[src/rtl/div_unit.sv]
// Multi-cycle restoring divider for DIV: one quotient bit per clock, quotient to LO, remainder to HI.
// Defining DIV_UNSIGNED_EN adds the is_unsigned input, which selects DIVU.
module div_unit #(
   parameter int WIDTH = 32,
   parameter int CNT_W = 6
) (
   input  logic             clock,
   input  logic             reset,
   input  logic             start,
`ifdef DIV_UNSIGNED_EN
   input  logic             is_unsigned,
`endif
   input  logic [WIDTH-1:0] a_in,
   input  logic [WIDTH-1:0] b_in,
   output logic             busy,
   output logic             done,
   output logic             div_zero,
   output logic [WIDTH-1:0] hi_out,
   output logic [WIDTH-1:0] lo_out
);

   // state | meaning
   // IDLE  | waiting for start; divide-by-zero is flagged from here
   // RUN   | one restoring shift-subtract step per clock
   // FIX   | apply result signs, publish HI/LO, pulse done
   typedef enum logic [1:0] {IDLE, RUN, FIX} state_t;

   state_t           state;
   logic [CNT_W-1:0] cnt;
   logic [WIDTH-1:0] dvd;
   logic [WIDTH-1:0] dvs;
   logic [WIDTH-1:0] rem;
   logic             neg_q;
   logic             neg_r;

   logic             uns;
   logic [WIDTH-1:0] a_abs;
   logic [WIDTH-1:0] b_abs;
   logic [WIDTH:0]   rem_sh;
   logic [WIDTH+1:0] diff;

`ifdef DIV_UNSIGNED_EN
   assign uns = is_unsigned;
`else
   assign uns = 1'b0;
`endif

   // |most-negative| wraps back to itself, which is exactly 2^(WIDTH-1) read as unsigned
   assign a_abs = (!uns && a_in[WIDTH-1]) ? (~a_in + 1'b1) : a_in;
   assign b_abs = (!uns && b_in[WIDTH-1]) ? (~b_in + 1'b1) : b_in;

   // One extra bit beyond the shifted remainder keeps the borrow unambiguous
   // when an unsigned divisor has its MSB set.
   assign rem_sh = {rem, dvd[WIDTH-1]};
   assign diff   = {1'b0, rem_sh} - {2'b00, dvs};

   always_ff @(posedge clock) begin
      if (reset) begin
         state    <= IDLE;
         cnt      <= '0;
         dvd      <= '0;
         dvs      <= '0;
         rem      <= '0;
         neg_q    <= 1'b0;
         neg_r    <= 1'b0;
         busy     <= 1'b0;
         done     <= 1'b0;
         div_zero <= 1'b0;
         hi_out   <= '0;
         lo_out   <= '0;
      end else begin
         done     <= 1'b0;
         div_zero <= 1'b0;
         case (state)
            IDLE: begin
               if (start) begin
                  if (b_in == '0) begin
                     div_zero <= 1'b1;
                  end else begin
                     dvd   <= a_abs;
                     dvs   <= b_abs;
                     rem   <= '0;
                     neg_q <= !uns && (a_in[WIDTH-1] ^ b_in[WIDTH-1]);
                     neg_r <= !uns && a_in[WIDTH-1];
                     cnt   <= CNT_W'(WIDTH - 1);
                     busy  <= 1'b1;
                     state <= RUN;
                  end
               end
            end
            RUN: begin
               if (diff[WIDTH+1]) begin
                  rem <= rem_sh[WIDTH-1:0];
                  dvd <= {dvd[WIDTH-2:0], 1'b0};
               end else begin
                  rem <= diff[WIDTH-1:0];
                  dvd <= {dvd[WIDTH-2:0], 1'b1};
               end
               if (cnt == '0) begin
                  state <= FIX;
               end else begin
                  cnt <= cnt - 1'b1;
               end
            end
            FIX: begin
               lo_out <= neg_q ? (~dvd + 1'b1) : dvd;
               hi_out <= neg_r ? (~rem + 1'b1) : rem;
               done   <= 1'b1;
               busy   <= 1'b0;
               state  <= IDLE;
            end
            default: begin
               state <= IDLE;
               busy  <= 1'b0;
            end
         endcase
      end
   end

endmodule
[config.mk]
export PLATFORM = ihp-sg13g2
export DESIGN_NAME = div_unit
export DESIGN_NICKNAME = d
export VERILOG_FILES = /design/src/rtl/div_unit.sv
export SDC_FILE = /design/constraint.sdc
export NUM_CORES = 1
export LEC_CHECK = 0
export BUFFER_PORTS_ARGS = -buffer_cell sg13g2_buf_2
export CORE_ASPECT_RATIO = 2
export CORE_MARGIN = 22
export CORE_UTILIZATION = 34
export DETAILED_ROUTE_END_ITERATION = 7
export PLACE_DENSITY_LB_ADDON = 0.15
export SLEW_MARGIN = 20
export SYNTH_ARGS = -nofsm -noshare
export SYNTH_HDL_FRONTEND = slang
export SYNTH_SLANG_ARGS = --single-unit
[constraint.sdc]
create_clock -name clock -period 3.1 [get_ports clock]
set_input_delay 0.31 -clock clock [delete_from_list [all_inputs] [get_ports clock]]
set_output_delay 0.31 -clock clock [all_outputs]
set_load 0.005 [all_outputs]
==> results.md, run 1 <==
* FILL cells at 4062
* Initial Util at 0.343
* Vias/cell at 5.81
* Synth Area per Inst at 13.7 sq um
* Mapped Area at 21800 sq um
* RSZ-0062 raised after global routing: no
* Routability cong. at 0.546
* Clock Power Share at 0.440
* CP Capture Type: flip-flop
* HP Start: reset
* Slowest stage delay, CP at 0.31 ns
* Startpoint Class: flip-flop
* Commonest non-fill, non-tap cell in the layout: nor2_1
* Cts-stage hold buffer count at 0
* Global-route wire length before repair at 81600 microns
* Wire per inst at 28.0 microns
* Overflow after GRT at 0
* Sink Count at 173
* Final nets at 2003
* Crit-path leading delay family: simple AND/OR/NAND/NOR gates
* Synth unique cells at 34
* Non-filler cells, final at 1947
* # H-tree levels at 5
* Clock-pin slew on the worst setup and hold paths at 0.02 ns
* IO buf count at 133
* Maximum VDD drop at 0.00499 V
* Total power at 7.31 mW
* Post-place instance area at 24000 sq um
* Max_slew headroom at 0.809
* Setup TNS at 0 ns
* Net Sw Frac at 0.206
* Min-Delay Path Depth at 2
* Number of cells on the worst reg-to-reg path at 13
* Leakage at 2450 nW
* GRT Total Usage at 0.0808
* Syn-to-layout area delta at 20.6%
* Switch Pwr at 1.51 mW
* Pin count of the biggest net entering global routing at 17
* CP arrival at 2.93 ns
* 1st-pass router iterations at 5
* Fin area at 26300 sq um
* CTS tree: done
* Vias at 11320
* Cells after DPL at 1885
* Ports at 134
* Final Util at 0.414
* Most frequent cells in the layout: nor2_1, nand2_1, dfrbpq_1, tiehi, o21ai_1
* TAP cells at 0
* Worst Path Max Fanout at 8
* WP buf/inv at 1
* Cts repair resizes at 0
* Cell with the most instances on the worst path: nor4_2
* Worst min path class: primary input to flip-flop
* Hold WS at 0.228 ns
* Synth warnings at 1
* Layout Skew at 0.00733 ns
* Max-fanout violation count at 1
* Clock tree buffer depth at 3
* CTS Buf Count at 49
* FF/Latch Area at 8480 sq um
* Synth Register Bits at 173
* Reg2reg setup slack at 0.34 ns
* CTS root buf: buf_16
* Fmax at 362 MHz
* Final wirelength at 54500 microns
* Crit path cell chain: or4_1 > nor4_2 > nand4_1 > nor4_2 > nand3b_1 > buf_1 > nor4_2 > nand2b_1 > or3_1 > or2_1 > o21ai_1 > xor2_1 > o21ai_1
* Post-CTS Repair Setup Buffers at 0
* Slack of the critical path at 0.341 ns
* Mapped Cells at 1599
* Reg power frac at 0.451
* Hold Vio Cnt, Final at 0
* DR DRC count at 0
* Worst-Skew Late Latency at 0.30 ns
* Placement Rows at 94
* Failing checks: fanout limit
* Reg-to-Reg End: hi_out[31]
* Max-Cap Viols at 0
* Period utilisation layout at 0.890
* CP required at 3.27 ns
* Comb pwr share at 0.109
* Post-synthesis sequential area ratio at 0.388
* Vias in the first global route at 11194
* CP max-delay cell: or4_1
* Core area at 63600 sq um
* Chip height at 402 microns
* DIE AREA at 89800 sq um
* Setup WS pre-CTS at 0.157 ns
* Multi-input logic area at 11800 sq um
* Antenna violations before repair at 0
* Final Max Slew Viols at 0
* Minimum clock period at 2.76 ns
* Initial DRC count at 572
* Final ANT Viol Nets at 0
* Die width at 223 microns
* P per Cell Area at 278 nW/um^2
* Diode count at 0
* Reg2Reg Launch Point: rem[0]
* Status: complete, but fails checks
* Internal at 5.80 mW
* Hold Path End: dvd[3]
* Worst Max-Slew Pin Slew at 0.479 ns
* Critical path type: flip-flop to flip-flop
* DP Wirelength at 44300 microns
* Ratio of cells with drive above 1 in the final layout at 0.102
* # setup viols final at 0
-- state kept, by name, summed over array words and instances (netlist names) --
name      flops
state         2
dvd          32
rem          32
neg_q         1
busy          1
div_zero      1
lo_out       32
hi_out       32
neg_r         1
done          1
cnt           6
dvs          32
-- worst max path at each step --
stage / cells past startpoint / start / endpoint
6_report: 13 / rem[0] / hi_out[31]
5_1_grt: 13 / rem[0] / hi_out[31]
4_1_cts: 13 / rem[0] / hi_out[31]
3_5_place_dp: 14 / b_in[0] / rem[7]
3_3_place_gp: 14 / b_in[0] / rem[6]
2_1_floorplan: 15 / b_in[0] / rem[15]
-- cell families after synthesis --
logic type             share of synthesized area
AND/OR/NAND/NOR                            0.290
AO/OA/AOI/OAI                              0.136
buffers and inverters                     0.0708
flip-flops                                 0.388
XOR/XNOR                                   0.113
multiplexers                             0.00249
other                                   0.000332
-- synthesized netlist by cell type --
cell	number	area share
nor2_1	196	0.065
nand2_1	175	0.058
dfrbpq_1	173	0.39
o21ai_1	159	0.066
buf_1	119	0.040
a21oi_1	110	0.046
xnor2_1	110	0.073
nor3_1	71	0.029
inv_1	66	0.016
nand2b_1	60	0.025
xor2_1	60	0.040
nand3_1	48	0.020
nor2b_1	47	0.020
a22oi_1	25	0.012
or2_1	20	0.0083
and2_1	19	0.0079
nand4_1	17	0.0085
buf_2	15	0.0062
nand3b_1	14	0.0081
or3_1	14	0.0081
or4_1	14	0.0093
nor4_1	13	0.0065
a221oi_1	11	0.0073
buf_4	8	0.0053
nor4_2	8	0.0080
a21o_1	7	0.0041
and3_1	7	0.0041
buf_8	3	0.0032
mux2_1	3	0.0025
and4_1	2	0.0013
nor3_2	2	0.0015
nand2_2	1	0.00050
nor2_2	1	0.00050
tiehi	1	0.00033
-- per-layer routing --
metal   wire [microns]  GRT usage  vias up
Metal5               0          0        -
Metal3           21700      0.113      201
Metal2           31400      0.223     5167
Metal4            1410    0.00109        0
Metal1               -          -     5952
-- final cells by class --
| type | instances | area share |
|---|---|---|
| multi-input cells | 1214 | 0.448 |
| repair buffers | 259 | 0.0815 |
| clock buffers | 49 | 0.0844 |
| clock inverters | 13 | 0.00269 |
| tie cells | 173 | 0.0477 |
| flip-flops and latches | 173 | 0.322 |
| inverters | 66 | 0.0136 |
-- power by group through the flow --
stage               registers, mW  logic [mW]  clock network (mW)
global placement             3.32       0.791                   0
CTS                          3.30       0.799                3.26
floorplan                    3.26       0.584                   0
detailed placement           3.32       0.794                   0
global route                 3.31       0.893                3.36
finish                       3.30       0.797                3.22
No activity file was read; power rests on OpenSTA's default activity.
==> run 2, diff against run 1 <==
Settings changed: MAX_ROUTING_LAYER set to Metal4.
==> results.md, run 2 (synthesis gave the netlist of run 1 again) <==
* Global-route wire length before repair at 81900 microns (was 81600 microns)
* Final Max Slew Viols at 0 (unchanged)
* P per Cell Area at 278 nW/um^2 (about the same)
* RSZ-0062 raised after global routing: no (unchanged)
* CP max-delay cell: or4_1 (unchanged)
* IO buf count at 133 (unchanged)
* Cts-stage hold buffer count at 0 (unchanged)
* Post-CTS Repair Setup Buffers at 0 (unchanged)
* Status: complete, but fails checks (unchanged)
* CP arrival at 2.95 ns (was 2.93 ns)
* Worst-Skew Late Latency at 0.30 ns (about the same)
* Vias/cell at 5.82 (was 5.81)
* Reg2Reg Launch Point: rem[0] (unchanged)
* Period utilisation layout at 0.896 (was 0.890)
* Setup WS pre-CTS at 0.157 ns (unchanged)
* 1st-pass router iterations at 5 (unchanged)
* FILL cells at 4062 (unchanged)
* Cts repair resizes at 0 (unchanged)
* Initial DRC count at 581 (was 572)
* Leakage at 2450 nW (unchanged)
* Worst Path Max Fanout at 8 (unchanged)
* Die width at 223 microns (unchanged)
* Routability cong. at 0.681 (was 0.546)
* Worst min path class: primary input to flip-flop (unchanged)
* Clock-pin slew on the worst setup and hold paths at 0.02 ns (about the same)
* CTS root buf: buf_16 (unchanged)
* Syn-to-layout area delta at 20.6% (unchanged)
* Minimum clock period at 2.78 ns (was 2.76 ns)
* Most frequent cells in the layout: nor2_1, nand2_1, dfrbpq_1, tiehi, o21ai_1 (unchanged)
* # H-tree levels at 5 (unchanged)
* Max-Cap Viols at 0 (unchanged)
* Chip height at 402 microns (unchanged)
* CTS tree: done (unchanged)
* Initial Util at 0.343 (unchanged)
* Layout Skew at 0.00771 ns (was 0.00733 ns)
* Fmax at 360 MHz (was 362 MHz)
* Crit path cell chain: or4_1 > nor4_2 > nand4_1 > nor4_2 > nand3b_1 > buf_1 > nor4_2 > nand2b_1 > or3_1 > or2_1 > o21ai_1 > xor2_1 > o21ai_1 (unchanged)
* Multi-input logic area at 11800 sq um (unchanged)
* Max_slew headroom at 0.811 (was 0.809)
* Critical Path Start: rem[0] (unchanged)
* Sink Count at 173 (unchanged)
* Antenna violations before repair at 0 (unchanged)
* Placement Rows at 94 (unchanged)
* Slowest stage delay, CP at 0.31 ns (about the same)
* Final nets at 2003 (unchanged)
* Clock tree buffer depth at 3 (unchanged)
* WP buf/inv at 1 (unchanged)
* Setup TNS at 0 ns (unchanged)
* Max-fanout violation count at 1 (unchanged)
* Critical path type: flip-flop to flip-flop (unchanged)
* HP Start: reset (unchanged)
* Ports at 134 (unchanged)
* DR DRC count at 0 (unchanged)
* Maximum VDD drop at 0.00499 V (about the same)
* Failing checks: fanout limit (unchanged)
* Cell with the most instances on the worst path: nor4_2 (unchanged)
* Fin area at 26300 sq um (unchanged)
* FF/Latch Area at 8480 sq um (unchanged)
* Pin count of the biggest net entering global routing at 17 (unchanged)
* DIE AREA at 89800 sq um (unchanged)
* TAP cells at 0 (unchanged)
* Hold Vio Cnt, Final at 0 (unchanged)
* Startpoint Class: flip-flop (unchanged)
* DP Wirelength at 44300 microns (unchanged)
* Vias in the first global route at 11246 (was 11194)
* Final wirelength at 54500 microns (about the same)
* Vias at 11329 (was 11320)
* # setup viols final at 0 (unchanged)
* Final ANT Viol Nets at 0 (unchanged)
* CTS Buf Count at 49 (unchanged)
* Diode count at 0 (unchanged)
* Commonest non-fill, non-tap cell in the layout: nor2_1 (unchanged)
* Crit-path leading delay family: simple AND/OR/NAND/NOR gates (unchanged)
* Wire per inst at 28.0 microns (about the same)
* CP Capture Type: flip-flop (unchanged)
* Core area at 63600 sq um (unchanged)
* Ratio of cells with drive above 1 in the final layout at 0.102 (unchanged)
* CP required at 3.27 ns (about the same)
* Post-place instance area at 24000 sq um (unchanged)
* Slack of the critical path at 0.324 ns (was 0.341 ns)
* Worst Max-Slew Pin Slew at 0.473 ns (was 0.479 ns)
* GRT Total Usage at 0.112 (was 0.0808)
* Overflow after GRT at 0 (unchanged)
## run 2: path summary, 6_finish.rpt
path,endpoint,slack [ns],depth (start not counted)
worst min-delay path,dvd[3],0.22,2
worst min register to register,lo_out[31],0.28,2
worst max-delay path,hi_out[31],0.32,13
worst max register to register,hi_out[31],0.32,13
## run 2: worst register-to-register path: stages (launching register included)
cell	delay, ns
dfrbpq_1	0.23
or4_1	0.31
nor4_2	0.19
nand4_1	0.28
nor4_2	0.24
nand3b_1	0.29
buf_1	0.15
nor4_2	0.15
nand2b_1	0.15
or3_1	0.21
or2_1	0.12
o21ai_1	0.10
xor2_1	0.16
o21ai_1	0.07
## run 2: where the power goes
group          switching [mW]  total [mW]  internal [mW]
logic                   0.486       0.796          0.310
clock network           0.917        3.22           2.30
registers               0.105        3.30           3.19
## run 2: metal layers
metal / vias to the layer above / track usage / wire length [microns]
Metal5: - / - / 0
Metal4: 0 / 0.00109 / 1110
Metal3: 193 / 0.112 / 21800
Metal2: 5183 / 0.224 / 31600
Metal1: 5953 / - / -
## run 2: stage by stage
| step | cells | hold WS [ns] | util | power, mW |
|---|---|---|---|---|
| final | 1947 | 0.225 | 0.414 | 7.31 |
| after global routing | 1947 | 0.220 | 0.414 | 7.57 |
| after CTS | 1947 | 0.206 | 0.414 | 7.35 |
| after detailed placement | 1885 | 0.278 | 0.378 | 4.11 |
| after global placement | 1885 | 0.276 | 0.378 | 4.11 |
| after floorplan | 1771 | 0.270 | - | 3.84 |
## run 2: area by class of cell
type	instances	area share
tie	173	0.0477
timing repair buffer	259	0.0815
inverter	66	0.0136
clock inverter	13	0.00269
sequential	173	0.322
clock buffer	49	0.0844
multi-input combinational	1214	0.448
==> run 3, diff against run 2 <==
Settings changed: ABC_CLOCK_PERIOD_IN_PS set to 3100, CORE_ASPECT_RATIO 2 to 1.1, RECOVER_POWER set to 50.
==> results.md, run 3 (synthesis gave the netlist of run 1 again) <==
* Global-route wire length before repair at 76200 microns (was 81900 microns)
* CTS Buf Count at 49 (unchanged)
* Post-CTS Repair Setup Buffers at 0 (unchanged)
* Cts-stage hold buffer count at 0 (unchanged)
* Vias in the first global route at 11351 (was 11246)
* IO buf count at 133 (unchanged)
* Total power at 6.37 mW (was 7.31 mW)
* GRT Total Usage at 0.102 (was 0.112)
* Diode count at 0 (unchanged)
* Placement Rows at 70 (was 94)
* Crit path cell chain: buf_1 > nor4_1 > nand4_1 > buf_1 > nor4_1 > and4_1 > nand3b_1 > or4_1 > nor3_2 > nor2_1 > buf_1 > buf_1 > a21oi_1 > nand2_1 > a21oi_1 (was or4_1 > nor4_2 > nand4_1 > nor4_2 > nand3b_1 > buf_1 > nor4_2 > nand2b_1 > or3_1 > or2_1 > o21ai_1 > xor2_1 > o21ai_1)
* Startpoint Class: primary input (was flip-flop)
* DR DRC count at 0 (unchanged)
* DP Wirelength at 40300 microns (was 44300 microns)
* Routability cong. at 0.625 (was 0.681)
* WP buf/inv at 4 (was 1)
* CTS root buf: buf_8 (was buf_16)
* FILL cells at 4236 (was 4062)
* CP arrival at 3.03 ns (was 2.95 ns)
* Final Max Slew Viols at 0 (unchanged)
* Status: complete, but fails checks (unchanged)
* Overflow after GRT at 0 (unchanged)
* Core area at 63900 sq um (was 63600 sq um)
* CTS tree: done (unchanged)
* Crit-path leading delay family: simple AND/OR/NAND/NOR gates (unchanged)
* Period utilisation layout at 0.893 (was 0.896)
* Worst Path Max Fanout at 8 (unchanged)
* Ratio of cells with drive above 1 in the final layout at 0.0647 (was 0.102)
* Cell with the most instances on the worst path: buf_1 (was nor4_2)
* Failing checks: fanout limit (unchanged)
* Critical path type: primary input to flip-flop (was flip-flop to flip-flop)
* Commonest non-fill, non-tap cell in the layout: nor2_1 (unchanged)
* CP Capture Type: flip-flop (unchanged)
* Min-Delay Path Depth at 4 (was 2)
* Die width at 286 microns (was 223 microns)
* Leakage at 2470 nW (was 2450 nW)
* DIE AREA at 88500 sq um (was 89800 sq um)
* Worst Max-Slew Pin Slew at 0.431 ns (was 0.473 ns)
* Final wirelength at 50100 microns (was 54500 microns)
* Worst-Skew Late Latency at 0.39 ns (was 0.30 ns)
* Initial Util at 0.342 (was 0.343)
* TAP cells at 0 (unchanged)
* FF/Latch Area at 8480 sq um (unchanged)
* Max_slew headroom at 0.828 (was 0.811)
* Clock tree buffer depth at 3 (unchanged)
* Final nets at 2004 (was 2003)
* Syn-to-layout area delta at 16.6% (was 20.6%)
* # H-tree levels at 5 (unchanged)
* Max-Cap Viols at 0 (unchanged)
* # setup viols final at 0 (unchanged)
* Crit path depth at 15 (was 13)
* Wire per inst at 25.7 microns (was 28.0 microns)
* Pin count of the biggest net entering global routing at 17 (unchanged)
* Sink Count at 173 (unchanged)
* Fmax at 361 MHz (was 360 MHz)
* Most frequent cells in the layout: nor2_1, buf_1, nand2_1 (was nor2_1, nand2_1, dfrbpq_1, tiehi, o21ai_1)
* P per Cell Area at 250 nW/um^2 (was 278 nW/um^2)
* Number of cells on the worst reg-to-reg path at 12 (was 13)
* CP required at 3.36 ns (was 3.27 ns)
* Slowest stage delay, CP at 0.34 ns (was 0.31 ns)
* Vias/cell at 5.65 (was 5.82)
* Worst min path class: primary input to flip-flop (unchanged)
* Max-fanout violation count at 1 (unchanged)
* Maximum VDD drop at 0.0113 V (was 0.00499 V)
* Ports at 134 (unchanged)
* Minimum clock period at 2.77 ns (was 2.78 ns)
* Clock-pin slew on the worst setup and hold paths at 0.03 ns (was 0.02 ns)
* Setup TNS at 0 ns (unchanged)
* Cts repair resizes at 0 (unchanged)
* RSZ-0062 raised after global routing: no (unchanged)
* Hold WS at 0.177 ns (was 0.225 ns)
* Vias at 11004 (was 11329)
* Hold Vio Cnt, Final at 0 (unchanged)
* CP max-delay cell: or4_1 (unchanged)
* Chip height at 310 microns (was 402 microns)
* Layout Skew at 0.0170 ns (was 0.00771 ns)
* Final Util at 0.399 (was 0.414)
* Antenna violations before repair at 0 (unchanged)
* 1st-pass router iterations at 6 (was 5)
* Multi-input logic area at 11800 sq um (about the same)
* Initial DRC count at 451 (was 581)
* Final ANT Viol Nets at 0 (unchanged)
-- run 3: changes by cell type in the layout (fill, tap and decap cells not counted) --
cell | before | now
buf_1 | 121 | 190
buf_16 | 49 | 16
buf_2 | 135 | 68
buf_4 | 3 | 1
buf_8 | 0 | 34
nand2_1 | 175 | 176
nand2_2 | 1 | 0
nor2_1 | 196 | 197
nor2_2 | 1 | 0
nor4_1 | 13 | 16
nor4_2 | 8 | 5
-- run 3: area by class of cell --
type	count	share of cell area
clock buffer	49	0.0591
clock inverter	13	0.00278
inverter	66	0.0141
multi-input combinational	1214	0.462
sequential	173	0.333
tie	173	0.0493
timing repair buffer	260	0.0799
-- run 3: worst min-delay path: stages --
cell and delay, ns:
buf_2 0.08, o21ai_1 0.07, inv_1 0.04, nor3_1 0.03
-- run 3: worst paths after layout --
kind	startpoint	to	slack [ns]
worst max register to register	dvd[1]	lo_out[31]	0.39
worst min-delay path	b_in[30]	dvs[31]	0.18
worst min register to register	hi_out[0]	hi_out[0]	0.30
worst max-delay path	b_in[0]	dvd[14]	0.33
-- run 3: routing by layer --
metal / wire length [microns] / GRT usage / up-vias
Metal4: 703 / 0 / 0
Metal1: - / - / 5941
Metal3: 22200 / 0.119 / 97
Metal2: 27200 / 0.182 / 4966
Metal5: 0 / - / -
-- run 3: per-stage QoR --
| stage | setup slack (ns) | cell area [sq um] | cells |
|---|---|---|---|
| after floorplan | 0.754 | 23100 | 1771 |
| after global placement | 0.312 | 24100 | 1886 |
| after detailed placement | 0.233 | 24100 | 1886 |
| after CTS | 0.422 | 25600 | 1948 |
| after global routing | 0.0883 | 25500 | 1948 |
| final | 0.331 | 25500 | 1948 |
-- run 3: where the power goes --
part | switching [mW] | total, mW | internal (mW)
Sequential | 0.101 | 3.29 | 3.19
Clock | 0.779 | 2.33 | 1.55
Combinational | 0.453 | 0.758 | 0.305
Total | 1.33 | 6.37 | 5.04
